**src/rtl/phase_sampler.sv**
```systemverilog
// Phase sampler for a coupled spin-oscillator array: enables the array, lets it settle,
// then votes each oscillator's agreement with oscillator 0 over a window into a spin bit.
module phase_sampler #(
  parameter int N             = 3,
  parameter int SETTLE_CYCLES = 1024,
  parameter int SAMPLE_CYCLES = 256
) (
  input  logic         clk,
  input  logic         rstn,
  input  logic         start,
  input  logic [N-1:0] osc_in,
  output logic         core_en,
  output logic         busy,
  output logic         valid,
  input  logic         ack,
  output logic [N-1:0] spins
);

  localparam int MAXC = (SETTLE_CYCLES > SAMPLE_CYCLES) ? SETTLE_CYCLES : SAMPLE_CYCLES;
  localparam int CW   = $clog2(MAXC + 1);
  localparam int AW   = $clog2(SAMPLE_CYCLES + 1);

  typedef enum logic [1:0] {
    S_IDLE    = 2'd0,
    S_SETTLE  = 2'd1,
    S_MEASURE = 2'd2,
    S_DONE    = 2'd3
  } state_t;

  // Strict majority: a tie over the window resolves to 0.
  function automatic logic majority(input logic [AW-1:0] cnt);
    return {cnt, 1'b0} > (AW+1)'(SAMPLE_CYCLES);
  endfunction

  state_t         r_state;
  state_t         w_state_nxt;
  logic           r_go;
  logic [CW-1:0]  r_cnt;
  logic [N-1:0]   r_sync1;
  logic [N-1:0]   r_sync2;
  logic [N-1:0]   w_osc_s;
  logic [AW-1:0]  r_agree     [N];
  logic [AW-1:0]  w_agree_nxt [N];
  logic           w_settle_end;
  logic           w_meas_end;
  logic           w_state_chg;
  logic           r_core_en;
  logic           r_busy;
  logic           r_valid;
  logic [N-1:0]   r_spins;

  // Stage: two-flop synchronizer for the asynchronous oscillator outputs
  always_ff @(posedge clk or negedge rstn) begin
    if (!rstn) begin
      r_sync1 <= '0;
      r_sync2 <= '0;
    end else begin
      r_sync1 <= osc_in;
      r_sync2 <= r_sync1;
    end
  end

  assign w_osc_s = r_sync2;

  // start is captured once in IDLE; the FSM acts on the captured copy, which places
  // valid SETTLE_CYCLES+SAMPLE_CYCLES+1 edges after the sampling edge.
  always_ff @(posedge clk or negedge rstn) begin
    if (!rstn) begin
      r_go <= 1'b0;
    end else begin
      r_go <= (r_state == S_IDLE) && start;
    end
  end

  always_ff @(posedge clk or negedge rstn) begin
    if (!rstn) begin
      r_state <= S_IDLE;
    end else begin
      r_state <= w_state_nxt;
    end
  end

  always_comb begin
    w_state_nxt  = r_state;
    w_settle_end = 1'b0;
    w_meas_end   = 1'b0;
    case (r_state)
      S_IDLE: begin
        if (r_go) w_state_nxt = S_SETTLE;
      end
      S_SETTLE: begin
        if (r_cnt == CW'(SETTLE_CYCLES - 1)) begin
          w_state_nxt  = S_MEASURE;
          w_settle_end = 1'b1;
        end
      end
      S_MEASURE: begin
        if (r_cnt == CW'(SAMPLE_CYCLES - 1)) begin
          w_state_nxt = S_DONE;
          w_meas_end  = 1'b1;
        end
      end
      S_DONE: begin
        if (ack) w_state_nxt = S_IDLE;
      end
      default: w_state_nxt = S_IDLE;
    endcase
  end

  assign w_state_chg = (w_state_nxt != r_state);

  always_ff @(posedge clk or negedge rstn) begin
    if (!rstn) begin
      r_cnt <= '0;
    end else if (w_state_chg) begin
      r_cnt <= '0;
    end else if (r_state == S_SETTLE || r_state == S_MEASURE) begin
      r_cnt <= r_cnt + CW'(1);
    end
  end

  // Stage: agreement counting against the phase reference (oscillator 0)
  always_comb begin
    for (int i = 0; i < N; i++) begin
      w_agree_nxt[i] = r_agree[i] + AW'(w_osc_s[i] == w_osc_s[0]);
    end
  end

  always_ff @(posedge clk or negedge rstn) begin
    if (!rstn) begin
      for (int i = 0; i < N; i++) r_agree[i] <= '0;
    end else if (w_settle_end) begin
      for (int i = 0; i < N; i++) r_agree[i] <= '0;
    end else if (r_state == S_MEASURE) begin
      for (int i = 0; i < N; i++) r_agree[i] <= w_agree_nxt[i];
    end
  end

  // Stage: result and registered status outputs
  always_ff @(posedge clk or negedge rstn) begin
    if (!rstn) begin
      r_spins <= '0;
    end else if (w_meas_end) begin
      for (int i = 0; i < N; i++) r_spins[i] <= majority(w_agree_nxt[i]);
    end
  end

  always_ff @(posedge clk or negedge rstn) begin
    if (!rstn) begin
      r_core_en <= 1'b0;
      r_busy    <= 1'b0;
      r_valid   <= 1'b0;
    end else begin
      r_core_en <= (w_state_nxt == S_SETTLE) || (w_state_nxt == S_MEASURE);
      r_busy    <= (w_state_nxt == S_SETTLE) || (w_state_nxt == S_MEASURE);
      r_valid   <= (w_state_nxt == S_DONE);
    end
  end

  assign core_en = r_core_en;
  assign busy    = r_busy;
  assign valid   = r_valid;
  assign spins   = r_spins;

endmodule
```
**config.mk**
```make
export PLATFORM = ihp-sg13g2
export DESIGN_NAME = phase_sampler
export DESIGN_NICKNAME = d
export VERILOG_FILES = /design/src/rtl/phase_sampler.sv
export SDC_FILE = /design/constraint.sdc
export NUM_CORES = 1
export LEC_CHECK = 0
export BUFFER_PORTS_ARGS = -buffer_cell sg13g2_buf_2
export CORE_MARGIN = 18
export CORE_UTILIZATION = 45
export DETAILED_ROUTE_END_ITERATION = 10
export GPL_TIMING_DRIVEN = 0
export PLACE_DENSITY = 0.68
export SLEW_MARGIN = 40
export SYNTH_ARGS = -nofsm -noshare
export SYNTH_HDL_FRONTEND = slang
export SYNTH_SLANG_ARGS = --single-unit
```
**constraint.sdc**
```tcl
create_clock -name clk -period 1.3 [get_ports clk]
set_input_delay 0.26 -clock clk [delete_from_list [all_inputs] [get_ports clk]]
set_output_delay 0.26 -clock clk [all_outputs]
set_load 0.02 [all_outputs]
```
==> run metrics, run 1 <==
Sw Share 0.254; simple-gate share of the synthesized area 0.221; sequential share of the synthesized area 0.527; post-route non-filler standard cell count ~350; CORE AREA 10500 um^2; LEAKAGE ~0.34 uW; share of cells above drive strength 1 0.138; most frequent cells in the layout dfrbpq_1 (48), o21ai_1 (42), nor2_1 (29), buf_1 (29), nand2_1 (26); Hold Violations, Final 0; Critical Path Source Type flop; initial antenna violation count 0; Worst path max stage delay about 0.20 ns; beginning of the worst hold path osc_in[2]; post-synthesis xor/xnor area fraction 0.0480; max-fanout violation count 0; worst hold path endpoint r_sync1[2]$_DFF_PN0_; Ant. Diodes 0; drt pass-1 iters 4; Critical Path Fanout Max 8; design area 5430 um^2; CTS Buf Count 9; max_cap viols 0; Placed Area 5080 um^2; GRT overflow 0; Setup TNS 0 ns; Worst Hold Class input pin to flop; distinct cell type count after synthesis 28; top cell type's share of synthesized area 0.527; Net count, final ~360; Slew @ Worst Pin 0.327 ns; fin. max-slew vios 0; number of global-route vias before repair between 2000 and 2500; mux cell area share after synthesis 0; initial core utilization 0.459; outcome finished clean; DR vias/cell 6.33; Tmin final 1.21 ns; worst flop-to-flop path endpoint r_cnt[0]$_DFFE_PN0P_; Setup-failing EPs final 0; wire per inst about 23 um; Synth Warn # 1; Reg2Reg Setup Slack 0.09 ns; worst r2r src r_state[0]$_DFF_PN0_; P_int between 3000 and 4000 uW; cts hold-fix bufs 0; row cnt 27; via count 2241; Well Taps 0; Crit-path slowest cell dfrbpq_2; mapped cell area 4840 um^2; Yosys reg bits 52; largest cells by area after synthesis dfrbpq_1 (53%), o21ai_1 (7.9%), nor2_1 (4.5%); Mapped Cells 298; NetSw 1100 uW; Slew headroom 0.870; commonest non-fill, non-tap cell in the layout dfrbpq_1; GRT Resource Usage Total 0.0592; # H-tree levels 3; largest net degree at the start of global routing 9; crit end category flop; Clock Path Buffers 2; CTS tree done; CP Cell Sequence buf_8, buf_8, nor2_1, buf_2, buf_8, nand4_1, buf_2, buf_4, and2_2, o21ai_1; main combinational cell family by area after synthesis simple AND/OR/NAND/NOR gates; Compound-Gate Fraction of Synth Area 0.161; Die X between 100 and 150 um; most frequent CP cell buf_8; # port buffers 12; Starting DRT DRC Count 127; WP data arrival 1.32 ns; CTS Root Cell buf_4; Comb pwr share 0.240; crit share post-route 0.934; first-pass GRT wire length 13100 um; Avg Cell Area, Syn 16.2 um^2; hold path depth 1; Post-Route Skew 0.00535 ns; WS Path Type flop to flop; Worst Path Required 1.40 ns; post-layout util 0.516; Max rail drop VDD roughly 5.5 mV; Placed Instances 329; PD cells 796 nW/um^2; CP top delay family buffers and inverters; DP HPWL slightly below 6000 um; final WL 8150 um; num ports 13; Reg power frac 0.622; area grow syn2layout 12.3%; Skew-Pair Late Insertion Delay ~0.23 ns; Bufs and invs on worst path 6; die area 19500 um^2; RePlAce Congestion 0.445; Clock power frac 0.138; drt drc 0; die height 140 um; clock sink total 52; Worst-path clk slew around 0.050 ns; fmax 823 MHz; antenna-violating nets left 0; Worst Reg2Reg Path Length in Cells 10; Post-Syn Nets a little over 300; largest area contributor in the netlist dfrbpq_1
==> cells in the mapped netlist, drive strengths merged <==
cell type / instances
nand4: 12
nor4: 5
nand3: 11
and3: 5
a21o: 5
xnor2: 10
a22oi: 9
nor2: 31
or4: 2
nor3: 9
buf: 13
a21oi: 25
nand2: 26
inv: 17
xor2: 6
and4: 1
nand2b: 5
nand3b: 1
nor2b: 6
and2: 5
dfrbpq: 52
o21ai: 42
==> cell families after synthesis <==
family | count (synthesis)
AO/OA/AOI/OAI | 81
buffers and inverters | 30
AND/OR/NAND/NOR | 119
flip-flops | 52
XOR/XNOR | 16
==> per-layer routing <==
metal / global-route usage / share of wire / wire length, um / up-vias
Metal1: - / - / - / 1187
Metal2: 0.151 / 0.55 / 4470 / 1032
Metal3: 0.0931 / 0.44 / 3600 / 22
Metal4: 0 / 0.0093 / 76 / 0
Metal5: 0 / 0 / 0 / -
==> how the worst max path moves through the flow <==
stage	start	to	slack, ns	depth (start not counted)
finish	r_state[0]$_DFF_PN0_	r_cnt[0]$_DFFE_PN0P_	0.09	10
global route	r_agree[2]$_DFFE_PN0P_	r_agree[8]$_DFFE_PN0P_	-0.001	5
global placement	r_cnt[0]$_DFFE_PN0P_	r_agree[6]$_DFFE_PN0P_	-0.07	6
CTS	r_state[0]$_DFF_PN0_	r_agree[6]$_DFFE_PN0P_	0.0006	9
floorplan	r_cnt[2]$_DFFE_PN0P_	r_cnt[4]$_DFFE_PN0P_	0.13	6
detailed placement	r_state[0]$_DFF_PN0_	r_cnt[0]$_DFFE_PN0P_	-0.26	10
==> power by group through the flow <==
stage / clock [uW] / sequential [uW] / combinational [uW]
final: 597 / 2690 / 1040
after global routing: 675 / 2710 / 1140
after CTS: 620 / 2670 / 946
after detailed placement: 0 / 2700 / 914
after global placement: 0 / 2690 / 843
after floorplan: 0 / 2670 / 638
==> flip-flops by register name, indices dropped and copies added (netlist names) <==
register	flops
r_cnt	11
r_sync1	3
r_go	1
r_state	2
r_sync2	3
busy	1
spins	3
valid	1
r_agree	27
==> stage by stage <==
stage          worst slack [ns]  power [uW]  hold WS (ns)
6_report                 0.0853        4320         0.111
5_1_grt                -0.00105        4520        0.0832
4_1_cts                0.000562        4230        0.0975
3_5_place_dp             -0.260        3610         0.186
3_3_place_gp            -0.0725        3540         0.184
2_1_floorplan             0.129        3310         0.184
==> timing repair <==
action / 4_1_cts / 5_1_grt
pin swaps: 1 / 6
endpoints found under the setup margin: 39 / 35
gates resized for setup: 9 / 15
setup buffers: 3 / 9
==> layout make-up <==
| cell class | count | area [um^2] |
|---|---|---|
| clock inverter | 4 | 21.8 |
| buffer | 13 | 132 |
| multi-input combinational | 216 | 2100 |
| timing repair buffer | 43 | 399 |
| clock buffer | 9 | 131 |
| inverter | 17 | 92.5 |
| sequential | 52 | 2550 |
| fill | 610 | 5100 |
No activity file was read; power rests on OpenSTA's default activity.
==> inputs of run 2 (changes only) <==
--- a/config.mk
+++ b/config.mk
@@ -6,11 +6,11 @@
 export NUM_CORES = 1
 export LEC_CHECK = 0
 export BUFFER_PORTS_ARGS = -buffer_cell sg13g2_buf_2
-export CORE_MARGIN = 18
-export CORE_UTILIZATION = 45
+export CORE_MARGIN = 17
+export CORE_UTILIZATION = 50
 export DETAILED_ROUTE_END_ITERATION = 10
 export GPL_TIMING_DRIVEN = 0
-export PLACE_DENSITY = 0.68
+export PLACE_DENSITY = 0.74
 export SLEW_MARGIN = 40
 export SYNTH_ARGS = -nofsm -noshare
 export SYNTH_HDL_FRONTEND = slang
==> run metrics, run 2 (synthesis gave the netlist of run 1 again) <==
outcome finished clean (unchanged); # port buffers 12 (unchanged); # H-tree levels 3 (unchanged); routed wl Metal4 293 um (was 76 um); number of global-route vias before repair 2257 (was 2170); die height 132 um (was 140 um); WP data arrival 1.34 ns (was 1.32 ns); CORE AREA 9250 um^2 (was 10500 um^2); Critical Path Source Type flop (unchanged); Clock Path Buffers 2 (unchanged); share of cells above drive strength 1 0.142 (was 0.138); Worst Path Required 1.42 ns (was 1.40 ns); wire per inst 22.7 um (was 23.0 um); LEAKAGE 0.263 uW (was 0.342 uW); Slew @ Worst Pin 0.307 ns (was 0.327 ns); num ports 13 (unchanged); unrepaired setup endpoints after global routing yes; Worst Reg2Reg Path Length in Cells 5 (was 10); Skew-Pair Late Insertion Delay 0.23 ns (about the same); Die X 132 um (was 140 um); Metal4 GRT Util 0 (unchanged); CTS tree done (unchanged); DR vias/cell 6.36 (was 6.33); GRT overflow 0 (unchanged); Sw Share 0.252 (was 0.254); PD cells 785 nW/um^2 (was 796 nW/um^2); clock sink total 52 (unchanged); worst setup margin 0.0755 ns (was 0.0853 ns); post-placement worst setup slack -0.359 ns (was -0.260 ns); fin. max-slew vios 0 (unchanged); Slew headroom 0.878 (was 0.870); Clock power frac 0.141 (was 0.138); Starting DRT DRC Count 157 (was 127); antenna-violating nets left 0 (unchanged); final WL 8130 um (was 8150 um); DP HPWL 5830 um (was 5890 um); Reg2Reg Setup Slack 0.08 ns (was 0.09 ns); commonest non-fill, non-tap cell in the layout dfrbpq_1 (unchanged); Post-Route Skew 0.00600 ns (was 0.00535 ns); initial core utilization 0.523 (was 0.459); first-pass GRT wire length 13300 um (was 13100 um); Tmin final 1.22 ns (was 1.21 ns); area grow syn2layout 13.5% (was 12.3%); fmax 817 MHz (was 823 MHz); Setup-failing EPs final 0 (unchanged); max_cap viols 0 (unchanged); Reg power frac 0.625 (was 0.622); P_int 3220 uW (about the same); WL Metal2 4300 um (was 4470 um); Max rail drop VDD 6.16 mV (was 5.50 mV); die area 17500 um^2 (was 19500 um^2); Largest regs r_agree x27, r_cnt x11 (unchanged); beginning of the worst hold path osc_in[1] (was osc_in[2]); Worst-path clk slew 0.05 ns (about the same); CTS Root Cell buf_4 (unchanged); design area 5490 um^2 (was 5430 um^2); Well Taps 0 (unchanged); gr busiest metal Metal2 (unchanged); WS Path Type flop to flop (unchanged); Hold Violations, Final 0 (unchanged); Comb pwr share 0.234 (was 0.240); Placed Area 5080 um^2 (unchanged); flip-flop count of the largest register after layout 27 (unchanged); drt pass-1 iters 4 (unchanged); post-layout util 0.593 (was 0.516); most frequent cells in the layout dfrbpq_1 (49), o21ai_1 (42), buf_1 (31) (was dfrbpq_1 (48), o21ai_1 (42), nor2_1 (29), buf_1 (29), nand2_1 (26)); crit end category flop (unchanged); NetSw 1090 uW (was 1100 uW); RePlAce Congestion 0.452 (was 0.445); GRT Resource Usage Total 0.0658 (was 0.0592); via count 2278 (was 2241); crit share post-route 0.942 (was 0.934); cts hold-fix bufs 0 (unchanged); global routing usage on Metal3 0.106 (was 0.0931); worst r2r src r_sync2[0]$_DFF_PN0_ (was r_state[0]$_DFF_PN0_); max-fanout violation count 0 (unchanged); worst hold path endpoint r_sync1[1]$_DFF_PN0_ (was r_sync1[2]$_DFF_PN0_); drt drc 0 (unchanged); Worst Hold Class input pin to flop (unchanged); worst flop-to-flop path endpoint r_agree[17]$_DFFE_PN0P_ (was r_cnt[0]$_DFFE_PN0P_); Net count, final 363 (was 359); row cnt 25 (was 27); largest reg by FF count r_agree (unchanged); initial antenna violation count 0 (unchanged); Hold WS 0.110 ns (was 0.111 ns); routing usage on Metal2 0.165 (was 0.151); hold path depth 1 (unchanged); DR WL Metal3 3540 um (was 3600 um); largest net degree at the start of global routing 9 (unchanged); Critical Path Fanout Max 5 (was 8); Ant. Diodes 0 (unchanged); CTS Buf Count 9 (unchanged)
## run 2: changes by cell type in the layout (fill, tap and decap cells not counted), sizes merged
cell and change:
buf +4
## run 2: cell type report
| class | count | area (um^2) |
|---|---|---|
| plain buffers | 13 | 138 |
| clock buffers | 9 | 131 |
| clock inverters | 4 | 21.8 |
| fillers | 488 | 3760 |
| inverters | 17 | 92.5 |
| multi-input cells | 216 | 2120 |
| flip-flops and latches | 52 | 2550 |
| repair buffers | 47 | 435 |
## run 2: per-stage QoR
stage	TNS [ns]	instances	power [uW]
4_1_cts	0	348	4230
3_5_place_dp	-7.92	329	3600
3_3_place_gp	-1.07	310	3530
6_report	0	358	4310
2_1_floorplan	0	298	3310
5_1_grt	-0.0249	358	4520
## run 2: critical path, cell delays in order (launching register included)
cell      delay, ns
dfrbpq_1       0.26
xor2_1         0.21
nor3_2         0.17
nand4_1        0.21
a21o_1         0.16
a21o_1         0.11
## run 2: worst max path at each step
stage	to	slack [ns]	start
after global placement	r_agree[7]$_DFFE_PN0P_	-0.06	r_cnt[2]$_DFFE_PN0P_
after floorplan	r_cnt[4]$_DFFE_PN0P_	0.13	r_cnt[2]$_DFFE_PN0P_
final	r_agree[17]$_DFFE_PN0P_	0.08	r_sync2[0]$_DFF_PN0_
after detailed placement	r_agree[22]$_DFFE_PN0P_	-0.36	r_state[0]$_DFF_PN0_
after global routing	r_agree[17]$_DFFE_PN0P_	-0.02	r_sync2[0]$_DFF_PN0_
after CTS	r_agree[3]$_DFFE_PN0P_	0.007	r_state[0]$_DFF_PN0_
## run 2: power by group through the flow
stage / Combinational, uW / Sequential [uW] / Clock [uW]
global placement: 830 / 2700 / 0
finish: 1010 / 2690 / 606
detailed placement: 890 / 2710 / 0
CTS: 926 / 2680 / 626
global route: 1130 / 2710 / 686
floorplan: 638 / 2670 / 0
## run 2: per-layer routing
| metal | part of all wire | up-vias |
|---|---|---|
| Metal3 | 0.43 | 61 |
| Metal5 | 0 | - |
| Metal2 | 0.53 | 1021 |
| Metal4 | 0.036 | 0 |
| Metal1 | - | 1196 |
## run 2: what timing repair did
action                     4_1_cts  5_1_grt
setup endpoints to repair       39       37
setup buffers                    6       10
gates resized for setup         11       16
pin swaps                        3        7
==> inputs of run 3 (changes only) <==
--- a/config.mk
+++ b/config.mk
@@ -5,12 +5,13 @@
 export SDC_FILE = /design/constraint.sdc
 export NUM_CORES = 1
 export LEC_CHECK = 0
+export ABC_AREA = 1
 export BUFFER_PORTS_ARGS = -buffer_cell sg13g2_buf_2
 export CORE_MARGIN = 17
 export CORE_UTILIZATION = 50
 export DETAILED_ROUTE_END_ITERATION = 10
 export GPL_TIMING_DRIVEN = 0
-export PLACE_DENSITY = 0.74
+export PLACE_DENSITY = 0.75
 export SLEW_MARGIN = 40
 export SYNTH_ARGS = -nofsm -noshare
 export SYNTH_HDL_FRONTEND = slang
==> run metrics, run 3 <==
Placed Instances 326 (was 329); wire per inst 20.5 um (was 22.7 um); PD cells 662 nW/um^2 (was 785 nW/um^2); GRT Resource Usage Total 0.0633 (was 0.0658); largest area contributor in the netlist dfrbpq_1 (unchanged); Worst-path clk slew 0.05 ns (about the same); crit share post-route 1.03 (was 0.942); Critical Path Source Type flop (unchanged); Largest regs r_agree x27, r_cnt x11 (unchanged); Critical Path Fanout Max 8 (was 5); total power 3680 uW (was 4310 uW); routed wl Metal4 186 um (was 293 um); Tmin final 1.34 ns (was 1.22 ns); drt drc 0 (unchanged); WL Metal2 4600 um (was 4300 um); # port buffers 12 (unchanged); CORE AREA 8710 um^2 (was 9250 um^2); largest cells by area after synthesis dfrbpq_1 (55%), nand2_1 (8.3%), nor2_1 (5.9%) (was dfrbpq_1 (53%), o21ai_1 (7.9%), nor2_1 (4.5%)); clock sink total 52 (unchanged); unrepaired setup endpoints after global routing yes (unchanged); die area 17000 um^2 (was 17500 um^2); post-placement worst setup slack -0.442 ns (was -0.359 ns); drt pass-1 iters 4 (unchanged); distinct cell type count after synthesis 26 (was 28); crit end category flop (unchanged); num ports 13 (unchanged); fmax 749 MHz (was 817 MHz); Starting DRT DRC Count 124 (was 157); share of cells above drive strength 1 0.204 (was 0.142); commonest cells in the synthesized netlist nand2_1 (53), dfrbpq_1 (52), inv_1 (44) (was dfrbpq_1 (52), o21ai_1 (42), nor2_1 (30)); Worst path max stage delay 0.20 ns (was 0.26 ns); # H-tree levels 3 (unchanged); Synth Warn # 1 (unchanged); initial antenna violation count 0 (unchanged); Max rail drop VDD 8.84 mV (was 6.16 mV); final WL 7740 um (was 8130 um); Hold Violations, Final 0 (unchanged); die height 130 um (was 132 um); most numerous cell in the Yosys netlist nand2_1 (was dfrbpq_1); ys flop type dfrbpq_1 (unchanged); Die X 130 um (was 132 um); Slew headroom 0.906 (was 0.878); RePlAce Congestion 0.445 (was 0.452); fin. max-slew vios 0 (unchanged); WP data arrival 1.46 ns (was 1.34 ns); Hold WS 0.113 ns (was 0.110 ns); Yosys reg bits 52 (unchanged); worst setup margin -0.0359 ns (was 0.0755 ns); Skew-Pair Late Insertion Delay 0.24 ns (was 0.23 ns); Clock Path Buffers 2 (unchanged); most frequent cells in the layout dfrbpq_1 (49), inv_1 (45), buf_1 (45) (was dfrbpq_1 (49), o21ai_1 (42), buf_1 (31)); WS Path Type flop to flop (unchanged); CTS Root Cell buf_4 (unchanged); largest reg by FF count r_agree (unchanged); mapped cell area 4640 um^2 (was 4840 um^2); antenna-violating nets left 0 (unchanged); DR vias/cell 5.59 (was 6.36); Mapped Cells 301 (was 298); flip-flop count of the largest register after layout 27 (unchanged); failing checks setup timing; Net count, final 382 (was 363); Reg2Reg Setup Slack -0.04 ns (was 0.08 ns); Setup-failing EPs final 25 (was 0); via count 2106 (was 2278); Crit-path slowest cell dfrbpq_2 (was dfrbpq_1); Worst Hold Class input pin to flop (unchanged); Post-Route Skew 0.00794 ns (was 0.00600 ns); LEAKAGE 0.229 uW (was 0.263 uW); Ant. Diodes 0 (unchanged); Avg Cell Area, Syn 15.4 um^2 (was 16.2 um^2); row cnt 24 (was 25); CP Cell Sequence nand2_2, nor3_2, nand3_1, nor2_2, nand3b_1, buf_1, a21o_1, a21oi_2, buf_8, nor2_1 (was xor2_1, nor3_2, nand4_1, a21o_1, a21o_1); CTS Buf Count 9 (unchanged); max_cap viols 0 (unchanged); Slew @ Worst Pin 0.236 ns (was 0.307 ns); CTS tree done (unchanged); top cell type's share of synthesized area 0.549 (was 0.527); outcome complete, but fails checks (was finished clean); Post-Syn Nets 308 (was 305); DR WL Metal3 2960 um (was 3540 um); number of global-route vias before repair 2038 (was 2257); commonest non-fill, non-tap cell in the layout dfrbpq_1 (unchanged); post-route non-filler standard cell count 377 (was 358); Worst Path Required 1.43 ns (was 1.42 ns); max-fanout violation count 0 (unchanged); GRT overflow 0 (unchanged); area grow syn2layout 19.9% (was 13.5%); initial core utilization 0.532 (was 0.523); Well Taps 0 (unchanged); DP HPWL 5160 um (was 5830 um); sequential share of the synthesized area 0.549 (was 0.527); largest net degree at the start of global routing 9 (unchanged); first-pass GRT wire length 12200 um (was 13300 um)
-- run 3: what timing repair did --
action | 4_1_cts | 5_1_grt
gates resized for setup | 27 | 28
endpoints found under the setup margin | 41 | 41
hold buffers | 0 | 0
pin swaps | 15 | 18
setup buffers | 23 | 17
-- run 3: power breakdown --
group          internal, uW  switching (uW)
Clock                   265             352
Sequential             2400            83.0
Combinational           251             331
-- run 3: stage by stage --
step	instance area, um^2	utilization	setup TNS [ns]
finish	5560	0.639	-0.373
global route	5560	0.639	-4.51
CTS	5280	0.606	-0.0260
detailed placement	4840	0.556	-12.09
global placement	4750	0.545	-7.94
floorplan	4640	-	0
-- run 3: per-layer routing --
metal / vias to the layer above / part of all wire / GRT usage
Metal1: 1145 / - / -
Metal3: 30 / 0.38 / 0.0894
Metal5: - / 0.00013 / 0
Metal4: 2 / 0.024 / 0
Metal2: 929 / 0.59 / 0.175
-- run 3: final timing paths --
path	startpoint	end	depth (start not counted)
min in group asynchronous	rstn	r_agree[24]$_DFFE_PN0P_	2
max in group asynchronous	rstn	r_agree[18]$_DFFE_PN0P_	3
worst max register to register	r_cnt[1]$_DFFE_PN0P_	r_cnt[7]$_DFFE_PN0P_	10
worst max-delay path	r_cnt[1]$_DFFE_PN0P_	r_cnt[7]$_DFFE_PN0P_	10
worst min register to register	r_sync1[0]$_DFF_PN0_	r_sync2[0]$_DFF_PN0_	0
worst min-delay path	osc_in[0]	r_sync1[0]$_DFF_PN0_	1
-- run 3: area by class of cell --
class / instances / area [um^2]
Timing Repair Buffer: 64 / 626
Inverter: 46 / 263
Clock inverter: 4 / 21.8
Fill cell: 438 / 3150
Sequential cell: 52 / 2550
Buffer: 5 / 68.9
Clock buffer: 9 / 131
Multi-Input combinational cell: 197 / 1900
-- run 3: logic make-up after synthesis --
kind of cell / count (synthesis) / share of synthesized area
buffers and inverters: 52 / 0.0665
flip-flops: 52 / 0.549
AND/OR/NAND/NOR: 141 / 0.250
AO/OA/AOI/OAI: 38 / 0.0778
XOR/XNOR: 18 / 0.0563
-- run 3: critical path: cells and delay by family (launching register included) --
family | cells | cell delay, ns
buffers and inverters | 2 | 0.22
DFF | 1 | 0.20
and+or+nand+nor | 6 | 0.58
AOI/OAI and AO/OA | 2 | 0.24
